$ cat config.mk
export PLATFORM = ihp-sg13g2
export DESIGN_NAME = dram_reset_sequencer
export DESIGN_NICKNAME = d
export VERILOG_FILES = /design/src/rtl/dram_rst_pkg.sv /design/src/rtl/bit_synchronizer.sv /design/src/rtl/dram_reset_sequencer.sv
export SDC_FILE = /design/constraint.sdc
export NUM_CORES = 1
export LEC_CHECK = 0
export BUFFER_PORTS_ARGS = -buffer_cell sg13g2_buf_2
export CORE_AREA = 25 25 98 101
export CTS_BUF_LIST = sg13g2_buf_8
export DETAILED_ROUTE_END_ITERATION = 6
export DIE_AREA = 0 0 123 126
export GPL_TIMING_DRIVEN = 0
export PLACE_DENSITY = 0.88
export SETUP_SLACK_MARGIN = 0.5
export SLEW_MARGIN = 20
export SYNTH_ARGS = -nofsm -noshare
export SYNTH_HDL_FRONTEND = slang
export SYNTH_SLANG_ARGS = --single-unit
$ cat constraint.sdc
create_clock -name clk_166_67_mhz -period 4 [get_ports clk_166_67_mhz]
set_input_delay 0 -clock clk_166_67_mhz [delete_from_list [all_inputs] [get_ports clk_166_67_mhz]]
set_output_delay 0 -clock clk_166_67_mhz [all_outputs]
set_load 0.01 [all_outputs]
$ cat src/rtl/dram_rst_pkg.sv
// Shared types and default parameters for the DRAM reset sequencer.
package dram_rst_pkg;

  typedef enum logic [2:0] {SYNC, HOLD, WAIT_CAL, RUN, FAIL} dram_rst_state_t;

  localparam int unsigned DEF_RST_SYNC_STAGES      = 2;
  localparam int unsigned DEF_RST_HOLD_CYCLES      = 1024;
  localparam int unsigned DEF_CALIB_TIMEOUT_CYCLES = 16777216;
  localparam int unsigned DEF_MAX_RETRIES          = 3;

  function automatic int unsigned max_u(input int unsigned a, input int unsigned b);
    return (a > b) ? a : b;
  endfunction

endpackage

$ cat src/rtl/bit_synchronizer.sv
// Multi-flop single-bit synchronizer with asynchronous active-low clear
// to a configurable value.
module bit_synchronizer #(
  parameter int unsigned STAGES      = 2,
  parameter logic        RESET_VALUE = 1'b0
) (
  input  logic clk,
  input  logic rstx,
  input  logic d,
  output logic q
);

  logic [STAGES-1:0] sync_q;

  always_ff @(posedge clk or negedge rstx) begin
    if (!rstx) begin
      sync_q <= {STAGES{RESET_VALUE}};
    end else begin
      sync_q <= {sync_q[STAGES-2:0], d};
    end
  end

  assign q = sync_q[STAGES-1];

endmodule

$ cat src/rtl/dram_reset_sequencer.sv
// Power-on / recovery reset sequencer for the DDR3 wrapper: holds sys_rst,
// watches calibration, retries a bounded number of times, then latches failure.
module dram_reset_sequencer
  import dram_rst_pkg::*;
#(
  parameter int unsigned RST_SYNC_STAGES      = DEF_RST_SYNC_STAGES,
  parameter int unsigned RST_HOLD_CYCLES      = DEF_RST_HOLD_CYCLES,
  parameter int unsigned CALIB_TIMEOUT_CYCLES = DEF_CALIB_TIMEOUT_CYCLES,
  parameter int unsigned MAX_RETRIES          = DEF_MAX_RETRIES
) (
  input  logic                               clk_166_67_mhz,
  input  logic                               dram_rstx_async,
  input  logic                               init_calib_complete,
  output logic                               sys_rst,
  output logic                               calib_ok,
  output logic                               calib_fail,
  output logic [$clog2(MAX_RETRIES+1)-1:0]   retry_count
);

  localparam int unsigned CNT_W = $clog2(max_u(RST_HOLD_CYCLES, CALIB_TIMEOUT_CYCLES));
  localparam int unsigned RC_W  = $clog2(MAX_RETRIES + 1);

  localparam logic [CNT_W-1:0] HOLD_LAST    = CNT_W'(RST_HOLD_CYCLES - 1);
  localparam logic [CNT_W-1:0] TIMEOUT_LAST = CNT_W'(CALIB_TIMEOUT_CYCLES - 1);
  localparam logic [RC_W-1:0]  RETRY_LIMIT  = RC_W'(MAX_RETRIES);

  logic rst_i;
  logic rst_n_i;
  logic cal_s;

  dram_rst_state_t  state_q, state_d;
  logic [CNT_W-1:0] cnt_q, cnt_d;
  logic [RC_W-1:0]  retry_d;
  logic             restart;
  logic             sys_rst_d, calib_ok_d, calib_fail_d;

  // Reset synchronizer: set asynchronously, released after a chain of zeros.
  bit_synchronizer #(
    .STAGES      (RST_SYNC_STAGES),
    .RESET_VALUE (1'b1)
  ) u_rst_sync (
    .clk  (clk_166_67_mhz),
    .rstx (dram_rstx_async),
    .d    (1'b0),
    .q    (rst_i)
  );

  assign rst_n_i = ~rst_i;

  bit_synchronizer #(
    .STAGES      (RST_SYNC_STAGES),
    .RESET_VALUE (1'b0)
  ) u_cal_sync (
    .clk  (clk_166_67_mhz),
    .rstx (rst_n_i),
    .d    (init_calib_complete),
    .q    (cal_s)
  );

  always_comb begin
    state_d = state_q;
    retry_d = retry_count;
    restart = 1'b0;

    case (state_q)
      // The register is held in SYNC by rst_i, so any clocked cycle here has rst_i=0.
      SYNC: state_d = HOLD;
      HOLD: begin
        if (cnt_q == HOLD_LAST) begin
          state_d = WAIT_CAL;
        end
      end
      WAIT_CAL: begin
        if (cal_s) begin
          state_d = RUN;
        end else if (cnt_q == TIMEOUT_LAST) begin
          restart = 1'b1;
        end
      end
      RUN: begin
        if (!cal_s) begin
          restart = 1'b1;
        end
      end
      FAIL:    state_d = FAIL;
      default: state_d = SYNC;
    endcase

    // Timeout and calibration loss share one bounded-retry policy.
    if (restart) begin
      if (retry_count < RETRY_LIMIT) begin
        state_d = HOLD;
        retry_d = retry_count + 1'b1;
      end else begin
        state_d = FAIL;
      end
    end

    if (state_d != state_q) begin
      cnt_d = '0;
    end else if (state_q == HOLD || state_q == WAIT_CAL) begin
      cnt_d = cnt_q + 1'b1;
    end else begin
      cnt_d = cnt_q;
    end

    sys_rst_d    = !(state_d == WAIT_CAL || state_d == RUN);
    calib_ok_d   = (state_d == RUN);
    calib_fail_d = (state_d == FAIL);
  end

  always_ff @(posedge clk_166_67_mhz or posedge rst_i) begin
    if (rst_i) begin
      state_q     <= SYNC;
      cnt_q       <= '0;
      retry_count <= '0;
      sys_rst     <= 1'b1;
      calib_ok    <= 1'b0;
      calib_fail  <= 1'b0;
    end else begin
      state_q     <= state_d;
      cnt_q       <= cnt_d;
      retry_count <= retry_d;
      sys_rst     <= sys_rst_d;
      calib_ok    <= calib_ok_d;
      calib_fail  <= calib_fail_d;
    end
  end

endmodule

== Word level (Yosys, flattened, before mapping) ==
Index checks and enable logic that the tools add are counted.

* Register bits: 36
* Input port bits: 3
* Output and inout port bits: 5
* Word-level logic and storage cells: 38

* Add/subtract/negate cells: 2
* Magnitude comparators: 1
* Equal/unequal tests: 10
* Mux-type cells: 11
* Reduce and logical (&&, ||, !) cells: 6

{| class="wikitable"
|+ Operator list
! kind !! number
|-
| $mux W24 || 2
|-
| $add A24 B1 Y24 const B || 1
|-
| $eq A24 B10 Y1 const B || 1
|-
| $eq A24 B24 Y1 const B || 1
|-
| $pmux W3 S5 || 1
|-
| $eq A3 B2 Y1 const B || 4
|-
| $mux W3 || 4
|-
| $eq A3 B3 Y1 const B || 2
|-
| $eq A3 B1 Y1 const B || 1
|-
| $logic_not A3 Y1 || 1
|-
| $mux W1 || 3
|-
| $ne A3 B3 Y1 || 1
|-
| $add A2 B1 Y2 const B || 1
|-
| $logic_or A1 B1 Y1 || 2
|-
| $lt A2 B2 Y1 const B || 1
|-
| $pmux W1 S2 || 1
|-
| $reduce_and A2 Y1 || 1
|-
| $reduce_bool A2 Y1 || 1
|-
| $logic_not A1 Y1 || 1
|}

== Longest topological paths before layout ==
Gate-level depths: netlist (run 1).

* Depth in word-level cells: 8
* Gate-level depth with buffers: 9
* Mapped depth without buffers: 6

== By module ==
From an unflattened synthesis (run 1), not the netlist that was laid out.

* Cell total of the unflattened synthesis: 174
* Area total of the unflattened synthesis: 3,142.5 um2

{| class="wikitable"
|+ By module, submodules not included
! module !! times used !! cells an instance !! area an instance (um2) !! sequential area each (um2)
|-
| dram_reset_sequencer || 1 || 168 || 2,932.0 || 1,518.7
|-
| bit_synchronizer (u_rst_sync) || 1 || 4 || 112.5 || 98.0
|-
| bit_synchronizer (u_cal_sync) || 1 || 2 || 98.0 || 98.0
|}

== Least setup slack after synthesis (run 1) ==
OpenSTA, ideal clock, no wires.

* Path type: register -> register
* From: register cnt_q[6]
* To: register cnt_q[19]
* Library setup time: 0.120 ns
* Data arrival time: 1.363 ns
* Data required time: 3.880 ns
* Slack: 2.517 ns
* Cell stages (with the launch flop): 10
* Buffers on the path: 3
* Period minus slack after synthesis: 1.483 ns
* Path through: dfrbpq_1 -> and4_1 -> and4_1 -> buf_8 -> nand4_1 -> a221oi_1 -> mux2_1 -> buf_8 -> buf_16 -> nor2_2

* Cells in the longest elaborated chain, start to end: 7
* Elaborated cells between the ends (all ways): 13
* Classes of those cells: 1 x add/sub; 3 x eq/ne; 8 x mux; 1 x reduce/logical

{| class="wikitable"
|+ RTL lines
! item !! RTL line !! source
|-
| start, declared || dram_reset_sequencer.sv:32 || <nowiki>logic [CNT_W-1:0] cnt_q, cnt_d;</nowiki>
|-
| start signal, assigned || dram_reset_sequencer.sv:122 || <nowiki>cnt_q <= cnt_d;</nowiki>
|-
| $eq A24 B24 Y1 || dram_reset_sequencer.sv:76 || <nowiki>end else if (cnt_q == TIMEOUT_LAST) begin</nowiki>
|-
| $mux W1 || dram_reset_sequencer.sv:76 ||
|-
| $mux W1 || dram_reset_sequencer.sv:74 || <nowiki>if (cal_s) begin</nowiki>
|-
| $pmux W1 S2 || dram_reset_sequencer.sv:65 || <nowiki>case (state_q)</nowiki>
|-
| $mux W3 || dram_reset_sequencer.sv:90 || <nowiki>if (restart) begin</nowiki>
|-
| $ne A3 B3 Y1 || dram_reset_sequencer.sv:99 || <nowiki>if (state_d != state_q) begin</nowiki>
|-
| $mux W24 or $reduce_bool A2 Y1 (tied branches) || n/a ||
|}

Several ways; a longest one is shown, not always the timed one. The select of a mux whose other input is x is not followed.
A chain may end at the register's enable or synchronous reset.

== Worst setup path after layout (run 1) ==
* From: register cnt_q[7]
* To: register cnt_q[7]

Same word-level chain as after synthesis.

==> results.md, run 1 <==
* Minimum clock period at 2.17 ns
* Fin nets at 201
* Antenna Nets Post-Route at 0
* Hold endpoint: u_cal_sync.sync_q[1]
* Setup bufs post-CTS at 0
* Core Region at 5210 µm²
* Layout Skew at roughly 0.0021 ns
* Die Wd at between 100 and 150 µm
* P per Cell Area at 202 nW/µm²
* Max-fanout violation count at 0
* Clk buf depth at 2
* Die height at 126 µm
* Sequential area share after synthesis at 53.0%
* IO Count at 8
* Net Sw Power at 99.8 µW
* Combinational power share at 1.0%
* Final Hold Fails at 0
* Dpl hpwl at 3550 µm
* Router iterations before antenna repair at 4
* Global-route wire length before repair at 8150 µm
* Synth top area share at 53.0%
* Worst path slowest cell: a221oi_1
* Multiplexer area fraction after synthesis at 0.561%
* Synth Warn # at 1
* Routed vias/inst at around 6.4
* Initial antenna violation count at 0
* RSZ-0062 raised after global routing: no
* Hold Buf Count CTS at 2
* Synth top cells by count: dfrbpq_1 (35), nor2_2 (20), xor2_1 (19)
* Worst Tran Pin Value at 0.249 ns
* Final wirelength at a little under 5000 µm
* Total Die Area at roughly 15000 µm²
* CTS H-tree lvls at 3
* CP peak stage delay at between 0.2 and 0.3 ns
* Maximum vdd drop at 2.38 mV
* Gr usage total at 4.71%
* Post-Syn Area at 3240 µm²
* Hold path cells at 0
* CP Cell Sequence: and4_1, and4_1, buf_8, buf_1, nand4_1, a221oi_1, mux2_1, buf_8, buf_16, buf_1, nor2_2
* Net Sw Frac at roughly 14%
* Max_cap viols at 0
* Cells after DPL at 185
* CP Data Arrival Time at roughly 2.2 ns
* Worst r2r src: cnt_q[7]
* Flops & latches, synth at 35
* Slew HR at 90.1%
* Post-synth top flop: dfrbpq_1
* Post-synth top area cell: dfrbpq_1
* Root buffer cell: buf_8
* Post-route insts no fill at approximately 200
* Cells after Synth at 168
* Pin count of the biggest net entering global routing at 9
* TritonCTS clock tree: done
* IO buf count at 7
* Cell with the most instances after synthesis: dfrbpq_1
* Via count at between 1000 and 1500
* Critical Path RT at 4.04 ns
* Largest family of logic cells by synthesized area: simple AND/OR/NAND/NOR gates
* Layout cell share with drive strength beyond 1 at 19.9%
* CTS buffer count at 9
* Total grt overflow at 0
* Critical Path Sink Type: flop
* Gpl congestion at around 0.45
* Mapped Nets at 171
* Clk Latency, worst-skew pair at about 0.17 ns
* Number of distinct library cells after synthesis at 25
* Cell count of the worst reg-to-reg path at 11
* Simple-Gate Fraction of Synth Area at 26.9%
* Fmax at 0.462 GHz
* Status: completed
* Max FO, Critical Path at 8
* Initial Utilization at 62.2%
* XOR/XNOR share of the synthesized area at 11.2%
* # setup viols final at 0
* Type of the worst min-delay path: reg2reg
* Clk pwr share at 35.6%
* Antenna cells at 0
* Hold wc startpoint: u_cal_sync.sync_q[0]
* Avg Inst Size Synth at between 15 and 20 µm²
* CP startpoint kind: flop
* Fillers at 219
* Fin crit share at 54.1%
* Complex-gate fraction of the synthesized area at 2.24%
* DRT iter0 DRCs at 134
* Flop pwr share at 63.4%
* Slew Limit Fails at 0
* Row count at 19
* FF-to-FF End: cnt_q[7]
* DRC violations left at 0
* Top cells by area, synth: dfrbpq_1 (53%), xor2_1 (8.5%), nor2_2 (6.7%), and4_1 (4.5%), nand4_1 (3.0%)
* Worst reg-to-reg setup slack at 1.83 ns
* Final TNS setup at 0 ns
* Routed WL per cell at 24.3 µm
* TritonCTS sink count at 35
* Leak Pwr at 127 nW
* Area delta synth->final at 12.6%
* Post-CTS resize count at 0
* Vias in the first global route at 1349
* WS Path Type: reg2reg
* Int Power at 638 µW
* # Taps at 0
* Clock-pin transition on the worst setup and hold timing paths at ~0.03 ns
## worst max-delay path: cells and delay by family (launching register included)
| kind | cells | cell delay, ns |
|---|---|---|
| and+or+nand+nor | 4 | 0.72 |
| buffers and inverters | 5 | 0.61 |
| AOI/OAI and AO/OA | 1 | 0.25 |
| DFF | 1 | 0.22 |
| muxes | 1 | 0.22 |
## worst max-delay path by stage
stage	slack [ns]	start	to
2_1_floorplan	2.52	cnt_q[6]	cnt_q[19]
3_3_place_gp	2.38	cnt_q[6]	cnt_q[2]
3_5_place_dp	1.88	cnt_q[5]	cnt_q[7]
4_1_cts	1.85	cnt_q[5]	cnt_q[7]
5_1_grt	1.68	cnt_q[5]	cnt_q[7]
6_report	1.83	cnt_q[7]	cnt_q[7]
## stage by stage
stage	worst slack [ns]	instance area (µm²)	hold WS [ns]	total power, mW	util [%]
2_1_floorplan	2.52	3240	0.0322	0.475	-
3_3_place_gp	2.38	3300	0.0908	0.476	63.4
3_5_place_dp	1.88	3370	0.0941	0.478	64.8
4_1_cts	1.85	3650	0.195	0.742	70.0
5_1_grt	1.68	3650	0.199	0.759	70.0
6_report	1.83	3650	0.193	0.738	70.0
## metal layers
layer	global-route usage, %	wire length, µm	up-vias
Metal5	0	0	-
Metal4	0.478	305	0
Metal3	6.36	1960	54
Metal2	12.9	2610	577
Metal1	-	-	662
## cell type report
cell class / instances / area, µm² / share of cell area [%]
inverter: 7 / 38.1 / 1.05
tie: 1 / 7.26 / 0.199
clock inverter: 5 / 27.2 / 0.747
sequential: 35 / 1710 / 47.0
clock buffer: 9 / 212 / 5.82
buffer: 6 / 152 / 4.18
timing repair buffer: 19 / 169 / 4.63
multi-input combinational: 119 / 1320 / 36.3
## flip-flops by register name, indices dropped and copies added (netlist names)
name and flops:
u_rst_sync.sync_q 2, sys_rst 1, calib_ok 1, u_cal_sync.sync_q 2, retry_count 2, state_q 2
cnt_q 24, calib_fail 1
## power by group through the flow
stage,combinational (mW),sequential [mW],clock [mW]
2_1_floorplan,0.000203,0.474,0
3_3_place_gp,0.000975,0.475,0
3_5_place_dp,0.00629,0.471,0
4_1_cts,0.00746,0.468,0.266
5_1_grt,0.00793,0.468,0.283
6_report,0.00728,0.468,0.263
## kinds of logic (layout without fill, tap and decap cells)
group                     count (synthesis)  after routing
and+or+nand+nor                          86             86
DFF                                      35             35
xor gates and xnor gates                 25             25
buffers and inverters                    13             46
AOI/OAI and AO/OA                         7              7
other                                     1              1
muxes                                     1              1
## cells in the final DEF, fill, tap and decap left out, drive strengths merged
master / n
dfrbpq: 35
buf: 32
nor2: 29
xor2: 19
inv: 12
and4: 10
nand4: 9
nand3: 9
and2: 8
nand2: 7
xnor2: 6
a21oi: 5
nor2b: 4
nor3: 3
nor4: 3
or2: 2
dlygate4sd3: 2
and3: 1
nand3b: 1
a221oi: 1
mux2: 1
a21o: 1
tiehi: 1
Power figures use the tool's default switching activity.
==> run 2: changes to the inputs <==
- CORE_AREA: 25 25 98 101 -> 25 25 99 102
- DIE_AREA: 0 0 123 126 -> 0 0 124 127
- PLACE_DENSITY: 0.88 -> 0.86
- clock period: 4 -> 2.2 ns (I/O delays scaled with it)
==> run 2 against run 1 <==
- cell area is 13% higher
- power is 83% higher
- utilization is 8.0 points higher
- clock power increased by 83%
- worst hold slack worse by 0.0015 ns
- flip-flop and latch count is the same
- critical path depth up 1
- register-to-register slack worse by 1.5 ns
- largest power group unchanged
- highest routed layer unchanged
==> results.md, run 2 (synthesized netlist as in run 1, its figures left out) <==
* Status: completed
* Clock-pin transition on the worst setup and hold timing paths at 0.03 ns
* WS Path Type: reg2reg
* Worst r2r src: cnt_q[6]
* # setup viols final at 0
* Reg with most FFs: cnt_q
* Total Die Area at 15700 µm²
* TritonCTS sink count at 35
* WL Metal2 at 3140 µm
* Commonest non-fill, non-tap cell in the layout: buf_1
* Final TNS setup at 0 ns
* Layout cell share with drive strength beyond 1 at 27.1%
* P per Cell Area at between 300 and 400 nW/µm²
* Antenna Nets Post-Route at 0
* Pwr Total at 1.35 mW
* DRC violations left at 0
* CTS H-tree lvls at 3
* CP startpoint kind: flop
* Area delta synth->final at 27.2%
* Fin crit share at around 86%
* # Taps at 0
* Initial antenna violation count at 0
* Initial Utilization at 61.4%
* Maximum vdd drop at 3.12 mV
* Max_cap viols at 0
* Hold wc startpoint: u_cal_sync.sync_q[0]
* Routed WL per cell at between 20 and 30 µm
* Critical Path RT at 2.25 ns
* CTS buffer count at 9
* Max reg flops at 24
* Pin count of the biggest net entering global routing at 9
* Metal3 WL post-DR at 2320 µm
* Die Wd at 124 µm
* Dpl hpwl at 3630 µm
* Die height at about 130 µm
* Fin area at between 4000 and 5000 µm²
* Slew HR at between 80% and 90%
* Root buffer cell: buf_8
* Max-fanout violation count at 0
* Minimum clock period at 1.89 ns
* Slew Limit Fails at 0
* Most frequent cells in the layout: buf_1 (31), dfrbpq_1 (29), nor2_2 (24)
* Row count at 19
* Max FO, Critical Path at 8
* Fmax at 0.529 GHz
* Final wirelength at 6510 µm
* Core Region at approximately 5300 µm²
* Worst Tran Pin Value at ~0.27 ns
* CP Data Arrival Time at a little under 2 ns
* Crit. Startpoint: cnt_q[6]
* DRT iter0 DRCs at 130
* Clk Latency, worst-skew pair at 0.17 ns
* TritonCTS clock tree: done
* Hold Slack at about 0.19 ns
* Global-route wire length before repair at 9180 µm
* Placed cell area at between 3000 and 4000 µm²
* Final Util at about four fifths
* Router iterations before antenna repair at 4
* Vias in the first global route at 1488
* Layout Skew at around 0.0020 ns
* Antenna cells at 0
* Routed vias/inst at 6.94
* IO buf count at 7
* Final Hold Fails at 0
* Total grt overflow at 0
* Gpl congestion at 0.480
* Leak Pwr at 115 nW
* Fin nets at 229
* RSZ-0062 raised after global routing: yes
* IO Count at 8
* Metal4 WL at 1040 µm
* Clk buf depth at 2
* Via count at 1589
* Critical Path Sink Type: flop
* Gr usage total at 5.24%
* Type of the worst min-delay path: reg2reg
-- run 2: path summary, 6_finish.rpt --
path                                        end  slack (ns)  cells past startpoint
setup reg to reg                       cnt_q[0]        0.31                     12
min in group asynchronous  u_rst_sync.sync_q[0]        0.36                      2
hold / removal             u_cal_sync.sync_q[1]        0.19                      0
hold reg to reg            u_cal_sync.sync_q[1]        0.19                      0
max in group asynchronous            calib_fail        1.40                      2
setup / recovery                       cnt_q[0]        0.31                     12
-- run 2: routing by layer --
layer	vias to the layer above	share of wire (%)	track usage (%)
Metal3	137	36	6.94
Metal5	-	0	0
Metal4	0	16	0.298
Metal1	722	-	-
Metal2	730	48	14.8
-- run 2: area by class of cell --
cell class / instances / area (µm²)
Timing Repair Buffer: 47 / 599
Tie cell: 1 / 7.26
Fill cell: 185 / 1160
Clock buffer: 9 / 212
Buffer: 6 / 152
Multi-Input combinational cell: 119 / 1360
Clock inverter: 5 / 27.2
Sequential cell: 35 / 1730
Inverter: 7 / 38.1
-- run 2: report_power, final --
part	total (mW)	switching (mW)	internal [mW]
sequential	0.853	0.00133	0.852
combinational	0.0137	0.00940	0.00424
clock	0.481	0.174	0.306
total	1.35	0.185	1.16
-- run 2: repair_timing --
action	in CTS	in global routing
resized for setup	19	16
endpoints found under the hold margin	3	0
pin swaps	19	14
setup buffers	21	7
hold buffers	2	0
endpoints found under the setup margin	24	26
-- run 2: worst max-delay path, cell delays in order (launching register included) --
cell and delay, ns:
dfrbpq_2 0.19, and4_1 0.18, and4_1 0.19, buf_8 0.09, buf_16 0.06, nand4_1 0.11
buf_1 0.12, a221oi_1 0.25, mux2_1 0.25, buf_8 0.11, buf_16 0.08, buf_16 0.08
nor2_2 0.05
-- run 2: metrics by stage --
step           setup WS (ns)  cells
2_1_floorplan          0.717    168
3_3_place_gp           0.584    175
3_5_place_dp           0.162    185
4_1_cts                0.441    222
5_1_grt                0.250    229
6_report               0.310    229
==> run 3: changes to the inputs <==
- CELL_PAD_IN_SITES_DETAIL_PLACEMENT: unset -> 0
- CELL_PAD_IN_SITES_GLOBAL_PLACEMENT: unset -> 2
- CORE_AREA: 25 25 99 102 -> 25 25 112 115
- DIE_AREA: 0 0 124 127 -> 0 0 137 140
==> run 3 against run 2 <==
- worst hold slack gained 0.0031 ns
- final cell count shrank 6.1%
- sequential power is essentially flat
- fmax grew 8.8%
- register-to-register slack gained 0.15 ns
- clock power is essentially flat
- utilization shrank 26 points
- first-iteration DRC count shrank 51%
- sequential share of layout area grew 2.3 points
- power is essentially flat
==> results.md, run 3 (synthesized netlist as in run 1, its figures left out) <==
* # setup viols final at 0
* Total Die Area at 19200 µm²
* Initial antenna violation count at 0
* Most frequent cells in the layout: dfrbpq_1 (29), buf_1 (21), nor2_2 (21)
* Worst path slowest cell: a221oi_1
* # Taps at 0
* Max reg flops at 24
* Routed WL per cell at 23.5 µm
* Max-fanout violation count at 0
* Routed vias/inst at 6.17
* Core Region at 7510 µm²
* Fmax at 0.576 GHz
* Max FO, Critical Path at 8
* Commonest non-fill, non-tap cell in the layout: dfrbpq_1
* Layout Skew at 0.00139 ns
* CP dominant cell by count: buf_16
* RSZ-0062 raised after global routing: yes
* Maximum vdd drop at 1.82 mV
* Critical Path Sink Type: flop
* DRC violations left at 0
* Final TNS setup at 0 ns
* Max_cap viols at 0
* Final wirelength at 5060 µm
* Reg with most FFs: cnt_q
* Slew Limit Fails at 0
* DRT iter0 DRCs at 64
* Die Wd at 137 µm
* TritonCTS sink count at 35
* Pwr Total at roughly 1.3 mW
* Critical Path RT at approximately 2.3 ns
* Status: completed
* Layout cell share with drive strength beyond 1 at ~25%
* Via count at 1326
* Row count at 23
* Dpl hpwl at approximately 3600 µm
* CTS H-tree lvls at 3
* Buffers & Inverters on Critical Path at 5
* Antenna cells at 0
* Die height at 140 µm
* Clk Latency, worst-skew pair at 0.17 ns
* CP peak stage delay at ~0.23 ns
* P per Cell Area at approximately 350 nW/µm²
* Total grt overflow at 0
* IO buf count at 7
* Pre-CTS setup slack at 0.0900 ns
* Type of the worst min-delay path: reg2reg
* Gpl congestion at 0.450
* Gr usage total at 3.92%
* Clk buf depth at 2
* WS Path Type: reg2reg
* Initial Utilization at 43.1%
* Final worst slack at 0.464 ns
* Fin nets at 215
* Root buffer cell: buf_8
* TritonCTS clock tree: done
* Global-route wire length before repair at 8400 µm
* CP Cell Sequence: and4_1, and4_1, buf_8, buf_16, nand4_1, a221oi_1, mux2_1, buf_8, buf_16, buf_16, nor2_2
* Area delta synth->final at 20.7%
* Final Hold Fails at 0
* Antenna Nets Post-Route at 0
* Leak Pwr at 254 nW
* Critical path's top delay family: simple AND/OR/NAND/NOR gates
* Minimum clock period at 1.74 ns
* IO Count at 8
* Clock-pin transition on the worst setup and hold timing paths at about 0.030 ns
* Router iterations before antenna repair at 4
* Vias in the first global route at roughly 1400
* Worst Tran Pin Value at 0.242 ns
* CP Data Arrival Time at 1.79 ns
* CTS buffer count at 9
* Slew HR at ~90%
* CP startpoint kind: flop
* Fin crit share at 78.9%
* Pin count of the biggest net entering global routing at 9
run 3: changes by cell type in the layout (fill, tap and decap cells not counted), sizes merged:
cell / previous run / this run
buf: 60 / 46
run 3: worst reg2reg max path, stage delays in order (launching register included):
cell and delay, ns:
dfrbpq_2 0.18, and4_1 0.17, and4_1 0.19, buf_8 0.09, buf_16 0.06, nand4_1 0.16, a221oi_1 0.23, mux2_1 0.23
buf_8 0.10, buf_16 0.08, buf_16 0.08, nor2_2 0.04
run 3: final cells by class:
cell class,count,area [µm²]
flip-flops and latches,35,1730
plain buffers,6,152
clock inverters,5,27.2
inverters,7,38.1
clock buffers,9,212
tie cells,1,7.26
multi-input cells,119,1340
fillers,423,3610
repair buffers,33,408
run 3: metal layers:
metal	vias up	track usage (%)	wire length, µm
Metal5	-	0	0
Metal4	0	0	189
Metal3	49	6.15	2200
Metal2	588	10.0	2670
Metal1	689	-	-
run 3: per-stage QoR:
| stage | std cells | util [%] | hold slack (ns) | cell area [µm²] |
|---|---|---|---|---|
| after global routing | 215 | 52.0 | 0.203 | 3910 |
| after CTS | 214 | 51.6 | 0.197 | 3870 |
| after detailed placement | 186 | 45.0 | 0.0917 | 3380 |
| after floorplan | 168 | - | 0.0322 | 3240 |
| after global placement | 175 | 43.9 | 0.0909 | 3300 |
| final | 215 | 52.0 | 0.195 | 3910 |
run 3: power by group:
part / switching (mW) / internal (mW)
Clock: 0.175 / 0.306
Sequential: 0.00106 / 0.852
Combinational: 0.00947 / 0.00450
run 3: repair_timing:
action                     in CTS  in global routing
resized for setup              19                  3
pin swaps                      21                  5
setup endpoints to repair      24                 24
hold buffers                    2                  0
hold endpoints to repair        3                  0
setup buffers                  12                  1
run 3: final timing paths:
| kind | cells past startpoint | from | endpoint | slack, ns |
|---|---|---|---|---|
| worst min register to register | 0 | u_rst_sync.sync_q[0] | u_rst_sync.sync_q[1] | 0.19 |
| min in group asynchronous | 2 | dram_rstx_async | u_rst_sync.sync_q[0] | 0.36 |
| worst min-delay path | 0 | u_rst_sync.sync_q[0] | u_rst_sync.sync_q[1] | 0.19 |
| worst max register to register | 11 | cnt_q[7] | cnt_q[14] | 0.46 |
| max in group asynchronous | 3 | u_rst_sync.sync_q[1] | retry_count[0] | 1.35 |
| worst max-delay path | 11 | cnt_q[7] | cnt_q[14] | 0.46 |
